`src/rtl/spi_mem_arbiter_pkg.sv`:
```
// Shared definitions for the SPI/camera RAM arbiter: FSM state encoding and
// default bus widths.
package spi_mem_arbiter_pkg;

    localparam int SPI_ADDR_W_DEF = 24;
    localparam int MEM_AW_DEF     = 16;

    typedef enum logic [2:0] {
        ST_IDLE    = 3'd0,
        ST_SPI_WR  = 3'd1,
        ST_SPI_RD  = 3'd2,
        ST_RD_WAIT = 3'd3,
        ST_CAM     = 3'd4
    } arb_state_t;

endpackage

```
`src/rtl/spi_mem_arbiter_edge_detect.sv`:
```
// Registered single-flag edge detector. RISE=1 reports 0->1, RISE=0 reports 1->0.
// The flag is already synchronous to main_clock, so one register is enough.
module arb_edge_detect #(
    parameter bit RISE = 1'b1
) (
    input  logic main_clock,
    input  logic reset_n,
    input  logic d,
    output logic pulse
);

    logic d_q;

    // Previous value of the flag
    always_ff @(posedge main_clock or negedge reset_n) begin
        if (!reset_n) d_q <= 1'b0;
        else          d_q <= d;
    end

    assign pulse = RISE ? (d & ~d_q) : (~d & d_q);

endmodule

```
`src/rtl/spi_mem_arbiter.sv`:
```
// Arbiter sharing one single-port RAM between the SPI memory slave (strict
// priority, auto-incrementing byte pointer) and the camera pixel writer.
// Optional build macro ARB_STATS_EN enables the saturating stall_count.
//
// state      | meaning
// -----------+-------------------------------------------------------------
// ST_IDLE    | no RAM access; pick write > read > camera for next cycle
// ST_SPI_WR  | write wdata_q at ptr, ptr++
// ST_SPI_RD  | issue read at ptr, ptr++
// ST_RD_WAIT | wait out RAM latency, capture mem_rdata on the last cycle
// ST_CAM     | camera write, cam_gnt pulse
module spi_mem_arbiter
    import spi_mem_arbiter_pkg::*;
#(
    parameter int SPI_ADDR_W = SPI_ADDR_W_DEF,
    parameter int MEM_AW     = MEM_AW_DEF,
    parameter int RD_LATENCY = 1
) (
    input  logic                  main_clock,
    input  logic                  reset_n,
    input  logic [SPI_ADDR_W-1:0] spi_addr,
    input  logic                  spi_addr_valid,
    input  logic [7:0]            spi_write_data,
    input  logic                  spi_write_data_flag,
    input  logic                  spi_read_data_flag,
    output logic [7:0]            spi_read_data,
    input  logic                  spi_active,
    input  logic                  cam_req,
    input  logic [MEM_AW-1:0]     cam_addr,
    input  logic [7:0]            cam_wdata,
    output logic                  cam_gnt,
    output logic                  mem_en,
    output logic                  mem_we,
    output logic [MEM_AW-1:0]     mem_addr,
    output logic [7:0]            mem_wdata,
    input  logic [7:0]            mem_rdata,
    output logic [15:0]           stall_count
);

    arb_state_t        state, state_nxt;
    logic [MEM_AW-1:0] ptr;
    logic              rd_pend, wr_pend;
    logic [7:0]        wdata_q;
    logic [1:0]        lat_cnt;
    logic              av_rise, rd_rise, wr_rise, act_fall;
    logic              wr_req, rd_req, rd_done;
    logic              unused_addr_hi;

    // Only the low MEM_AW address bits select a RAM byte.
    assign unused_addr_hi = ^spi_addr[SPI_ADDR_W-1:MEM_AW];

    arb_edge_detect #(.RISE(1'b1)) u_av  (.main_clock(main_clock), .reset_n(reset_n), .d(spi_addr_valid),      .pulse(av_rise));
    arb_edge_detect #(.RISE(1'b1)) u_rd  (.main_clock(main_clock), .reset_n(reset_n), .d(spi_read_data_flag),  .pulse(rd_rise));
    arb_edge_detect #(.RISE(1'b1)) u_wr  (.main_clock(main_clock), .reset_n(reset_n), .d(spi_write_data_flag), .pulse(wr_rise));
    arb_edge_detect #(.RISE(1'b0)) u_act (.main_clock(main_clock), .reset_n(reset_n), .d(spi_active),          .pulse(act_fall));

    // A fresh rise counts as a request in the same cycle so SPI beats a
    // camera request that appears together with it; a CS drop kills both.
    assign wr_req  = (wr_pend | wr_rise) & ~act_fall;
    assign rd_req  = (rd_pend | rd_rise) & ~act_fall;
    assign rd_done = (state == ST_RD_WAIT) && (lat_cnt == 2'd0);

    // State register
    always_ff @(posedge main_clock or negedge reset_n) begin
        if (!reset_n) state <= ST_IDLE;
        else          state <= state_nxt;
    end

    // Next-state decode and RAM strobes
    always_comb begin
        state_nxt = state;
        mem_en    = 1'b0;
        mem_we    = 1'b0;
        mem_addr  = '0;
        mem_wdata = '0;
        cam_gnt   = 1'b0;
        unique case (state)
            ST_IDLE: begin
                if (wr_req)       state_nxt = ST_SPI_WR;
                else if (rd_req)  state_nxt = ST_SPI_RD;
                else if (cam_req) state_nxt = ST_CAM;
            end
            ST_SPI_WR: begin
                mem_en    = 1'b1;
                mem_we    = 1'b1;
                mem_addr  = ptr;
                mem_wdata = wdata_q;
                state_nxt = ST_IDLE;
            end
            ST_SPI_RD: begin
                mem_en    = 1'b1;
                mem_addr  = ptr;
                state_nxt = ST_RD_WAIT;
            end
            ST_RD_WAIT: begin
                if (lat_cnt == 2'd0) state_nxt = ST_IDLE;
            end
            ST_CAM: begin
                mem_en    = 1'b1;
                mem_we    = 1'b1;
                mem_addr  = cam_addr;
                mem_wdata = cam_wdata;
                cam_gnt   = 1'b1;
                state_nxt = ST_IDLE;
            end
            default: state_nxt = ST_IDLE;
        endcase
    end

    // Pointer, pending requests, latency down-counter and read capture
    always_ff @(posedge main_clock or negedge reset_n) begin
        if (!reset_n) begin
            ptr           <= '0;
            rd_pend       <= 1'b0;
            wr_pend       <= 1'b0;
            wdata_q       <= '0;
            lat_cnt       <= '0;
            spi_read_data <= '0;
        end else begin
            if (av_rise)
                ptr <= spi_addr[MEM_AW-1:0];
            else if (state == ST_SPI_WR || state == ST_SPI_RD)
                ptr <= ptr + 1'b1;

            // A rise while the bit is still set is a duplicate and is dropped.
            if (act_fall || state == ST_SPI_WR) begin
                wr_pend <= 1'b0;
            end else if (wr_rise && !wr_pend) begin
                wr_pend <= 1'b1;
                wdata_q <= spi_write_data;
            end

            if (act_fall || state == ST_SPI_RD) rd_pend <= 1'b0;
            else if (rd_rise)                   rd_pend <= 1'b1;

            if (state == ST_SPI_RD)
                lat_cnt <= 2'(RD_LATENCY - 1);
            else if (state == ST_RD_WAIT && lat_cnt != 2'd0)
                lat_cnt <= lat_cnt - 1'b1;

            // In-flight reads still land even after a CS abort.
            if (rd_done) spi_read_data <= mem_rdata;
        end
    end

`ifdef ARB_STATS_EN
    logic        rd_dup, wr_dup, cam_stall;
    logic [1:0]  stall_inc;
    logic [16:0] stall_sum;
    logic [15:0] stall_q;

    assign rd_dup    = rd_rise & rd_pend & ~act_fall;
    assign wr_dup    = wr_rise & wr_pend & ~act_fall;
    assign cam_stall = cam_req & ~cam_gnt;
    assign stall_inc = {1'b0, cam_stall} + {1'b0, rd_dup} + {1'b0, wr_dup};
    assign stall_sum = {1'b0, stall_q} + {15'b0, stall_inc};

    // Saturating stall / protocol-error counter
    always_ff @(posedge main_clock or negedge reset_n) begin
        if (!reset_n) stall_q <= '0;
        else          stall_q <= stall_sum[16] ? 16'hFFFF : stall_sum[15:0];
    end

    assign stall_count = stall_q;
`else
    assign stall_count = '0;
`endif

endmodule
```
`config.mk`:
```
export PLATFORM = asap7
export DESIGN_NAME = spi_mem_arbiter
export DESIGN_NICKNAME = d
export VERILOG_FILES = /design/src/rtl/spi_mem_arbiter_pkg.sv /design/src/rtl/spi_mem_arbiter_edge_detect.sv /design/src/rtl/spi_mem_arbiter.sv
export SDC_FILE = /design/constraint.sdc
export NUM_CORES = 1
export LEC_CHECK = 0
export BUFFER_PORTS_ARGS = -buffer_cell BUFx2_ASAP7_75t_R
export CAP_MARGIN = 20
export CORE_MARGIN = 1.5
export CORE_UTILIZATION = 50
export CORNER = TC
export DETAILED_ROUTE_END_ITERATION = 7
export PLACE_DENSITY = 0.82
export SETUP_SLACK_MARGIN = 20.0
export SLEW_MARGIN = 25
export SYNTH_ARGS = -nofsm -noshare
export SYNTH_HDL_FRONTEND = slang
export SYNTH_SLANG_ARGS = --single-unit
```
`constraint.sdc`:
```
# times in ps, capacitances in fF
create_clock -name main_clock -period 343 [get_ports main_clock]
set_clock_uncertainty 5 [all_clocks]
set_input_delay 68.6 -clock main_clock [delete_from_list [all_inputs] [get_ports main_clock]]
set_output_delay 68.6 -clock main_clock [all_outputs]
set_load 3 [all_outputs]
```
After elaboration in Yosys (flattened, before gate mapping)
Cells that the tools add are included.
{ "op_classes": {"muxes": 18, "div_mod_pow": 0, "order_cmp": 0, "n_eq_ne": 6, "add_sub_neg": 2, "shift": 0, "n_reduce_logical": 19, "bitwise": 14, "multipliers": 0} }
{ "ops": {"columns": ["cell", "n"], "rows": [
  ["16-bit 2-to-1 mux", 2],
  ["16-bit one-hot mux with 2 select lines", 1],
  ["16-bit by 1-bit adder with 16-bit output, second input constant", 1],
  ["8-bit one-hot mux with 2 select lines", 1],
  ["3-bit 2-to-1 mux", 4],
  ["2-bit nonzero test", 5],
  ["3-bit one-hot mux with 3 select lines", 1],
  ["1-bit 2-to-1 mux", 7],
  ["1-bit AND", 6],
  ["3-bit by 2-bit == test with 1-bit output, second input constant", 2],
  ["1-bit NOT", 6],
  ["2-bit 2-to-1 mux", 2],
  ["4-bit != test, second input constant", 1],
  ["2-bit AND reduction", 2],
  ["2-bit OR reduction", 2],
  ["3-bit by 1-bit == test with 1-bit output, second input constant", 1],
  ["3-bit == test, second input constant", 1],
  ["1-bit logical AND", 3],
  ["3-bit logical NOT", 1],
  ["1-bit logical OR", 3],
  ["3-bit OR reduction", 1],
  ["2-bit logical NOT", 1],
  ["2-bit by 1-bit != test with 1-bit output, second input constant", 1],
  ["1-bit bitwise OR", 2],
  ["other kinds (2)", 2]
]} }
{ "totals": {"reg_bits": 43, "inputBits": 71, "memories": 0, "wordCells": 70, "ram_bits": 0, "latchBits": 0, "out_inout_bits": 51, "rom_bits": 0} }

Logic depth before layout (Yosys ltp)
Gate-level depths: netlist of the first run.
{ "logic_depth": {"ltp_word": 7, "mapped_depth": 6, "ltp_nobuf": 4} }

Modules after synthesis
From an unflattened synthesis of the first run, not the netlist that was laid out.
{ "hier_totals": {"hier_cells": 295, "hier_area_um2": 39.176} }
{ "by_module_without_submodules": {"columns": ["module", "area_each_um2", "seq_area_each_um2", "cells_each", "n_inst"], "rows": [
  ["spi_mem_arbiter", 36.902, 14.784, 283, 1],
  ["arb_edge_detect", 0.569, 0.379, 3, 4]
]} }

Least setup slack after synthesis of the first run
Ideal clock, no wire load.
{ "synth_path": {"path_kind": "reg2out", "from": "register state[2]", "to": "output mem_addr[10]", "n_path_buf": 2, "arrival_time_ps": 243.4, "stages_incl_launch_ff": 6, "required_time_ps": 269.4, "slack_ps": 26.0, "cell_sequence": "DFFASRHQNx1 > INVx1 > BUFx2 > AND3x1 > BUFx2 > AO32x1"} }
{ "synth_between": {"elab_chain_cells": 3, "word_cells_on_any_way": 5, "classes_between": "3 x eq/ne; 1 x mux; 1 x reduce/logical"} }
{ "synth_rtl": {"columns": ["element", "line_no", "text"], "rows": [
  ["from (decl)", "spi_mem_arbiter.sv:40", "arb_state_t state, state_nxt;"],
  ["from (signal assigned)", "spi_mem_arbiter.sv:66", "else state <= state_nxt;"],
  ["3-bit by 1-bit == test with 1-bit output or 3-bit by 2-bit == test with 1-bit output (tied branches)", "spi_mem_arbiter.sv:77", "unique case (state)"],
  ["2-bit OR reduction (no source line)", null, null],
  ["16-bit one-hot mux with 2 select lines (*)", "spi_mem_arbiter.sv:77", null],
  ["to (decl)", "spi_mem_arbiter.sv:34", "output logic [MEM_AW-1:0] mem_addr,"]
]} }
Mark *: on every way between the ends. The rest lies on a longest branch, timed or not.

Final worst setup path of the first run
{ "layout_path": {"from": "register state[1]", "to": "output mem_addr[2]"} }
Same word-level chain as after synthesis.

==> out/metrics.yaml, run 1 <==
status:
  status: "complete, no violations"
sta:
  grt_setup_unrepaired: "true"
  fin_crit_sh_pct: 99.3
  finalCriticalPeriod_ps: 341
  setup-violations-final: 0
  finalMaxSlewViolations: 0
  worst_pin_slew_ps: 196
  maxClockFrequency_mhz: 2930
  finalHoldViolCount: 0
  relSlewSlack_pct: 38.9
clocking:
  worst_skew_pair.late_latency_ps: 56
  clk_pin_slew_ps: 43
  clock-root-buffer: "BUFx2"
  cts_tree: "built"
  cts_buffer_depth: 2
  numCtsBuffers: 5
  cts.htree.levels: 2
  clkSinkCount: 43
die:
  row_count: 31
  io_pins: 122
  die_h_um: 11.8
  coreArea_um2: 72.8
  die_area_um2: 138
  initial_core_util_pct: 52.6
  die_w_um: 11.8
flow_run:
  maxCapViolations: 0
grt:
  grt_max_degree: 44
  grt_pass1_wl_mm: 1.42
  track_usage_pct: 7.92
  grt-ovfl-total: 0
  grt_pass1_vias: 2931
logic_synthesis:
  yosys.area_share.simple_pct: 16.5
  synth_top_area_share_pct: 42.6
  postSynth.asyncResetShare_pct: 100
  ys_top_cells_by_count: "43 x DFFASRHQNx1, 36 x INVx1, 32 x BUFx2"
  yosysTopAreaCell: "DFFASRHQNx1"
  synth_comb_area_leader: "compound AO/OA/AOI/OAI gates"
  synth_fa_ha_area_share_pct: 0
  synth_ff_type: "DFFASRHQNx1"
  syn_area_per_cell_um2: 0.138
  yosysMostFrequentCell: "DFFASRHQNx1"
  synth_seq_cells: 43
  synth-xor-area-share_pct: 5.14
  synth_cell_types: 28
  synth_compound_area_share_pct: 24.9
  syn_inst: 277
  synth.area.top_cells: "DFFASRHQNx1 43%, BUFx2 6.1%, AO21x1 5.3%, AND3x1 4.8%, AO32x1 4.6%"
  synth_area_um2: 38.3
  ys_warn_count: 1
  seq_area_frac_synth_pct: 42.6
setup_path:
  crit_arrival_ps: 267
  worstPathRequired_ps: 269
  end_kind: "output pin"
  worst-setup-path-type: "reg -> out"
  path_max_fanout: 6
  start_kind: "flip-flop"
drt:
  via_count: 3175
  dr.first_iter.drc_count: 51
  dr.pass1.iters: 3
  vias_per_cell: 6.48
  drc: 0
  wl_um: 927
  wire_per_inst_um: 1.89
  postRouteAntennaNets: 0
power:
  p_switching_uw: 328
  p_sw_share_pct: 40.6
  clkPwrFrac_pct: 8.3
  power.leakage_nw: 36.8
  seqPwrFrac_pct: 29.7
  powerDensity_nw_per_um2: 15800
  ir_drop_v: 0.00481
  power_frac_comb_pct: 62.0
  p_int_uw: 479
placed_design:
  dp_hpwl_um: 711
  gp_congestion: 0.572
  place_area_um2: 47.9
  port-buffer-count: 97
hold_path:
  hp-class: "in -> reg"
layout:
  fill_cells: 387
  postLayoutCellArea_um2: 51.2
  n_antenna_cell: 0
  num-nets-final: 499
  syn_to_final_growth_pct: 33.7
  utilization_pct: 70.4
  drive_above_1_share_pct: 40.7
  multiInputGateArea_um2: 18.3
  seqCellArea_um2: 16.3
flip-flops by register name, summed over array words and instances, names as in the netlist:
register and flops:
u_act.d_q 1, spi_read_data 8, ptr 16, state 3
rd_pend 1, wr_pend 1, u_av.d_q 1, lat_cnt 2
wdata_q 8, u_wr.d_q 1, u_rd.d_q 1
cell type report:
type / instances / area share [%]
Multi-Input combinational cell: 162 / 35.6
Sequential cell: 43 / 31.8
Timing Repair Buffer: 121 / 19.8
Tie cell: 59 / 5.04
Tap cell: 62 / 3.53
Inverter: 36 / 3.13
Clock buffer: 5 / 0.712
Clock inverter: 2 / 0.313
cells by family (layout without fill, tap and decap cells):
| group | count (synthesis) | in the layout |
|---|---|---|
| DFF | 43 | 43 |
| buffers and inverters | 70 | 164 |
| and+or+nand+nor | 69 | 69 |
| xor gates and xnor gates | 12 | 12 |
| other | 2 | 59 |
| AOI/OAI and AO/OA | 81 | 81 |
worst max-delay path, stage by stage, from the launching register on:
cell and delay, ps:
DFFASRHQNx1 69, BUFx3 24, XOR2x2 45, BUFx3 25, AO32x1 26, BUFx3 22
final timing paths:
check	startpoint	end	slack, ps	depth (start not counted)
max	state[1]	mem_addr[2]	2	5
min	spi_write_data[3]	wdata_q[3]	18	2
max reg2reg	state[0]	spi_read_data[6]	37	5
min reg2reg	lat_cnt[1]	lat_cnt[1]	54	1
max in group asynchronous	reset_n	ptr[13]	253	1
min in group asynchronous	reset_n	spi_read_data[3]	32	1
per-stage QoR:
stage | std cells | setup TNS [ps] | power, mW | hold WS [ps] | setup WS [ps]
2_1_floorplan | 334 | 0 | 0.558 | 42.4 | 26.0
6_report | 490 | 0 | 0.807 | 18.1 | 2.27
4_1_cts | 482 | 0 | 0.770 | 2.41 | 2.10
3_3_place_gp | 467 | 0 | 0.651 | 55.6 | 54.2
3_5_place_dp | 467 | 0 | 0.657 | 56.9 | 48.0
5_1_grt | 490 | -73.5 | 0.836 | 15.1 | -7.04
power by group through the flow:
stage | registers (mW) | clock network [mW] | logic (mW)
after CTS | 0.239 | 0.0667 | 0.464
after floorplan | 0.238 | 0 | 0.320
after global routing | 0.243 | 0.0714 | 0.522
after global placement | 0.243 | 0 | 0.407
after detailed placement | 0.245 | 0 | 0.412
final | 0.239 | 0.0667 | 0.501
layout by cell type, fill, tap and decap left out, drive strengths merged:
master	synthesis	final
BUF	34	126
DFFASRHQN	43	43
TIEHI	1	43
INV	36	38
AO21	23	23
AND3	21	21
TIELO	1	16
AO32	15	15
NAND2	13	13
OR3	12	12
XNOR2	11	11
OA21	10	10
AOI21	9	9
OAI21	8	8
AO22	8	8
AO31	6	6
OR4	6	6
AND2	4	4
NOR2	4	4
OR5	4	4
OR2	3	3
AND4	2	2
XOR2	1	1
OA211	1	1
OA31	1	1
layer usage:
layer  up-vias  routed length (µm)  share of wire [%]  track usage [%]
M4          57                 125                 13             3.28
M3         262                 401                 43             14.3
M6           0                   0                  0                0
M2        1671                 333                 36             18.2
M1        1185                   -                  -                -
M5           0                  67                7.2             3.30
M7           -                   0                  0                0
repair_timing:
action | CTS | global route
setup buffers | 7 | 4
endpoints found under the setup margin | 26 | 27
hold buffers | 0 | 3
pin swaps | 16 | 4
endpoints found under the hold margin | 0 | 3
gates cloned | 1 | 1
gates resized for setup | 20 | 30
Power figures use the tool's default switching activity.
==> run 2: changes to the inputs <==
Settings changed: SKIP_LAST_GASP set to 1, SYNTH_HIERARCHICAL set to 1, SYNTH_MINIMUM_KEEP_SIZE set to 0.
==> out/metrics.yaml, run 2 <==
status:
  status: "finished, violations left"
  failed_checks: "setup timing"
clocking:
  cts.htree.levels: 2
  clkSinkCount: 43
  worst_skew_pair.late_latency_ps: 55
  cts_buffer_depth: 2
  clock-root-buffer: "BUFx2"
  clk_pin_slew_ps: 40
  numCtsBuffers: 5
  cts_tree: "built"
power:
  power_uw: 850
  power.leakage_nw: 37.0
  powerDensity_nw_per_um2: 16400
  ir_drop_v: 0.00377
die:
  die_h_um: 11.9
  io_pins: 122
  initial_core_util_pct: 51.5
  row_count: 32
  die_w_um: 11.9
  coreArea_um2: 76.0
  die_area_um2: 140
flow_run:
  maxCapViolations: 0
drt:
  postRouteAntennaNets: 0
  vias_per_cell: 6.51
  dr.first_iter.drc_count: 88
  via_count: 3328
  wl_um: 966
  wire_per_inst_um: 1.89
  dr.pass1.iters: 2
  drc: 0
hold_path:
  hold_end: "u_act/d_q"
  whs_path_depth: 1
  holdCritStartpoint: "spi_active"
  hp-class: "in -> reg"
logic_synthesis:
  ys_top_cells_by_count: "44 x INVx1, 43 x DFFASRHQNx1, 29 x BUFx2"
  ys_warn_count: 36
  synth_top_area_share_pct: 41.6
  seq_area_frac_synth_pct: 41.6
  yosysTopAreaCell: "DFFASRHQNx1"
  syn_area_per_cell_um2: 0.133
  postSynth.asyncResetShare_pct: 100
  synth.area.top_cells: "DFFASRHQNx1 42%, AO32x1 6.6%, BUFx2 5.4%, AO21x1 4.9%, INVx1 4.9%"
  yosysMostFrequentCell: "INVx1"
  syn_inst: 295
  synth_area_um2: 39.2
  synth_ff_type: "DFFASRHQNx1"
  synth_cell_types: 36
  synth_seq_cells: 43
layout:
  utilization_pct: 68.1
  fill_cells: 405
  n_antenna_cell: 0
  largest_register_ffs: 16
  multiInputGateArea_um2: 18.4
  regMostFlops: "ptr"
  drive_above_1_share_pct: 41.2
  syn_to_final_growth_pct: 32.2
  reg_top3: "ptr x16, spi_read_data x8, wdata_q x8"
  num-nets-final: 517
  final_common_cell: "BUFx2"
  layout_common_cells: "89 x BUFx2, 43 x INVx1, 43 x DFFASRHQNx1, 43 x TIEHIx1, 35 x BUFx3"
  seqCellArea_um2: 16.3
grt:
  grt-ovfl-total: 0
  grt_pass1_wl_mm: 1.52
  track_usage_pct: 8.40
  grt_pass1_vias: 3090
  grt_max_degree: 44
setup_path:
  r2r_setup_slack_ps: 36
  crit_arrival_ps: 272
  worstPathRequired_ps: 269
  rr_worst_depth: 7
  worst-setup-path-type: "reg -> out"
  r2r_start: "state[0]"
  start_kind: "flip-flop"
  path_max_fanout: 6
  timing.rr.end: "ptr[14]"
  end_kind: "output pin"
sta:
  relSlewSlack_pct: 41.2
  finalMaxSlewViolations: 0
  finalCriticalPeriod_ps: 346
  finalHoldViolCount: 0
  worst_pin_slew_ps: 188
  setup-violations-final: 1
  fin_ws_ps: -2.89
  maxClockFrequency_mhz: 2890
  hold_ws_ps: 5.16
  fin_crit_sh_pct: 101
  grt_setup_unrepaired: "true"
  fin_setup_tns_ps: -2.89
placed_design:
  dp_hpwl_um: 730
  port-buffer-count: 97
  gp_congestion: 0.539
==> run 2: area by class of cell <==
class                           instances  share of cell area [%]
Clock inverter                          1                   0.141
Clock buffer                            7                    1.44
Sequential cell                        43                    31.5
Inverter                               44                    3.74
Tap cell                               64                    3.60
Tie cell                               59                    4.98
Timing Repair Buffer                  123                    19.0
Multi-Input combinational cell        170                    35.6
==> run 2: per-stage QoR <==
| step | area (µm²) | worst slack (ps) | cells |
|---|---|---|---|
| 2_1_floorplan | 41.5 | 30.7 | 348 |
| 3_3_place_gp | 48.8 | 36.0 | 486 |
| 3_5_place_dp | 48.8 | 34.4 | 486 |
| 4_1_cts | 51.4 | -2.02 | 507 |
| 5_1_grt | 51.8 | -11.1 | 511 |
| 6_report | 51.8 | -2.89 | 511 |
==> run 2: routing by layer <==
| metal | wire, µm | up-vias | global-route usage [%] | part of all wire, % |
|---|---|---|---|---|
| M1 | - | 1254 | - | - |
| M2 | 323 | 1716 | 18.2 | 33 |
| M3 | 434 | 282 | 15.9 | 45 |
| M4 | 112 | 76 | 2.75 | 12 |
| M5 | 96 | 0 | 4.56 | 9.9 |
| M6 | 0 | 0 | 0 | 0 |
| M7 | 0 | - | 0 | 0 |
==> run 2: what timing repair did <==
item / 4_1_cts / 5_1_grt
pin swaps: 16 / 4
gates cloned: 1 / 0
resized for setup: 18 / 2
hold buffers: 0 / 3
setup buffers: 12 / 1
endpoints found under the setup margin: 27 / 26
hold endpoints to repair: 0 / 3
==> run 2: worst max path at each step <==
stage,startpoint,end,slack [ps],cells after the start
after CTS,state[0],mem_addr[0],-2,4
after global routing,state[0],mem_addr[0],-11,4
final,state[0],mem_addr[0],-3,4
after floorplan,state[2],mem_addr[10],31,4
after detailed placement,state[2],mem_addr[13],34,5
after global placement,state[2],mem_addr[6],36,5
==> run 2: cells by family after synthesis <==
kind of cell           synth area share (%)
other                                 0.670
buffers and inverters                  11.4
AND/OR/NAND/NOR                        20.5
XOR/XNOR                               2.87
AO/OA/AOI/OAI                          22.9
flip-flops                             41.6
==> run 2: report_power, final <==
group | internal (mW) | switching [mW]
logic | 0.260 | 0.259
registers | 0.205 | 0.0399
clock network | 0.0380 | 0.0485
total | 0.503 | 0.347
==> run 2: critical path, cell delays in order (launching register included) <==
cell and delay (ps):
DFFASRHQNx1 86, XOR2x2 54, AND3x1 34, AO21x1 21
BUFx3 22
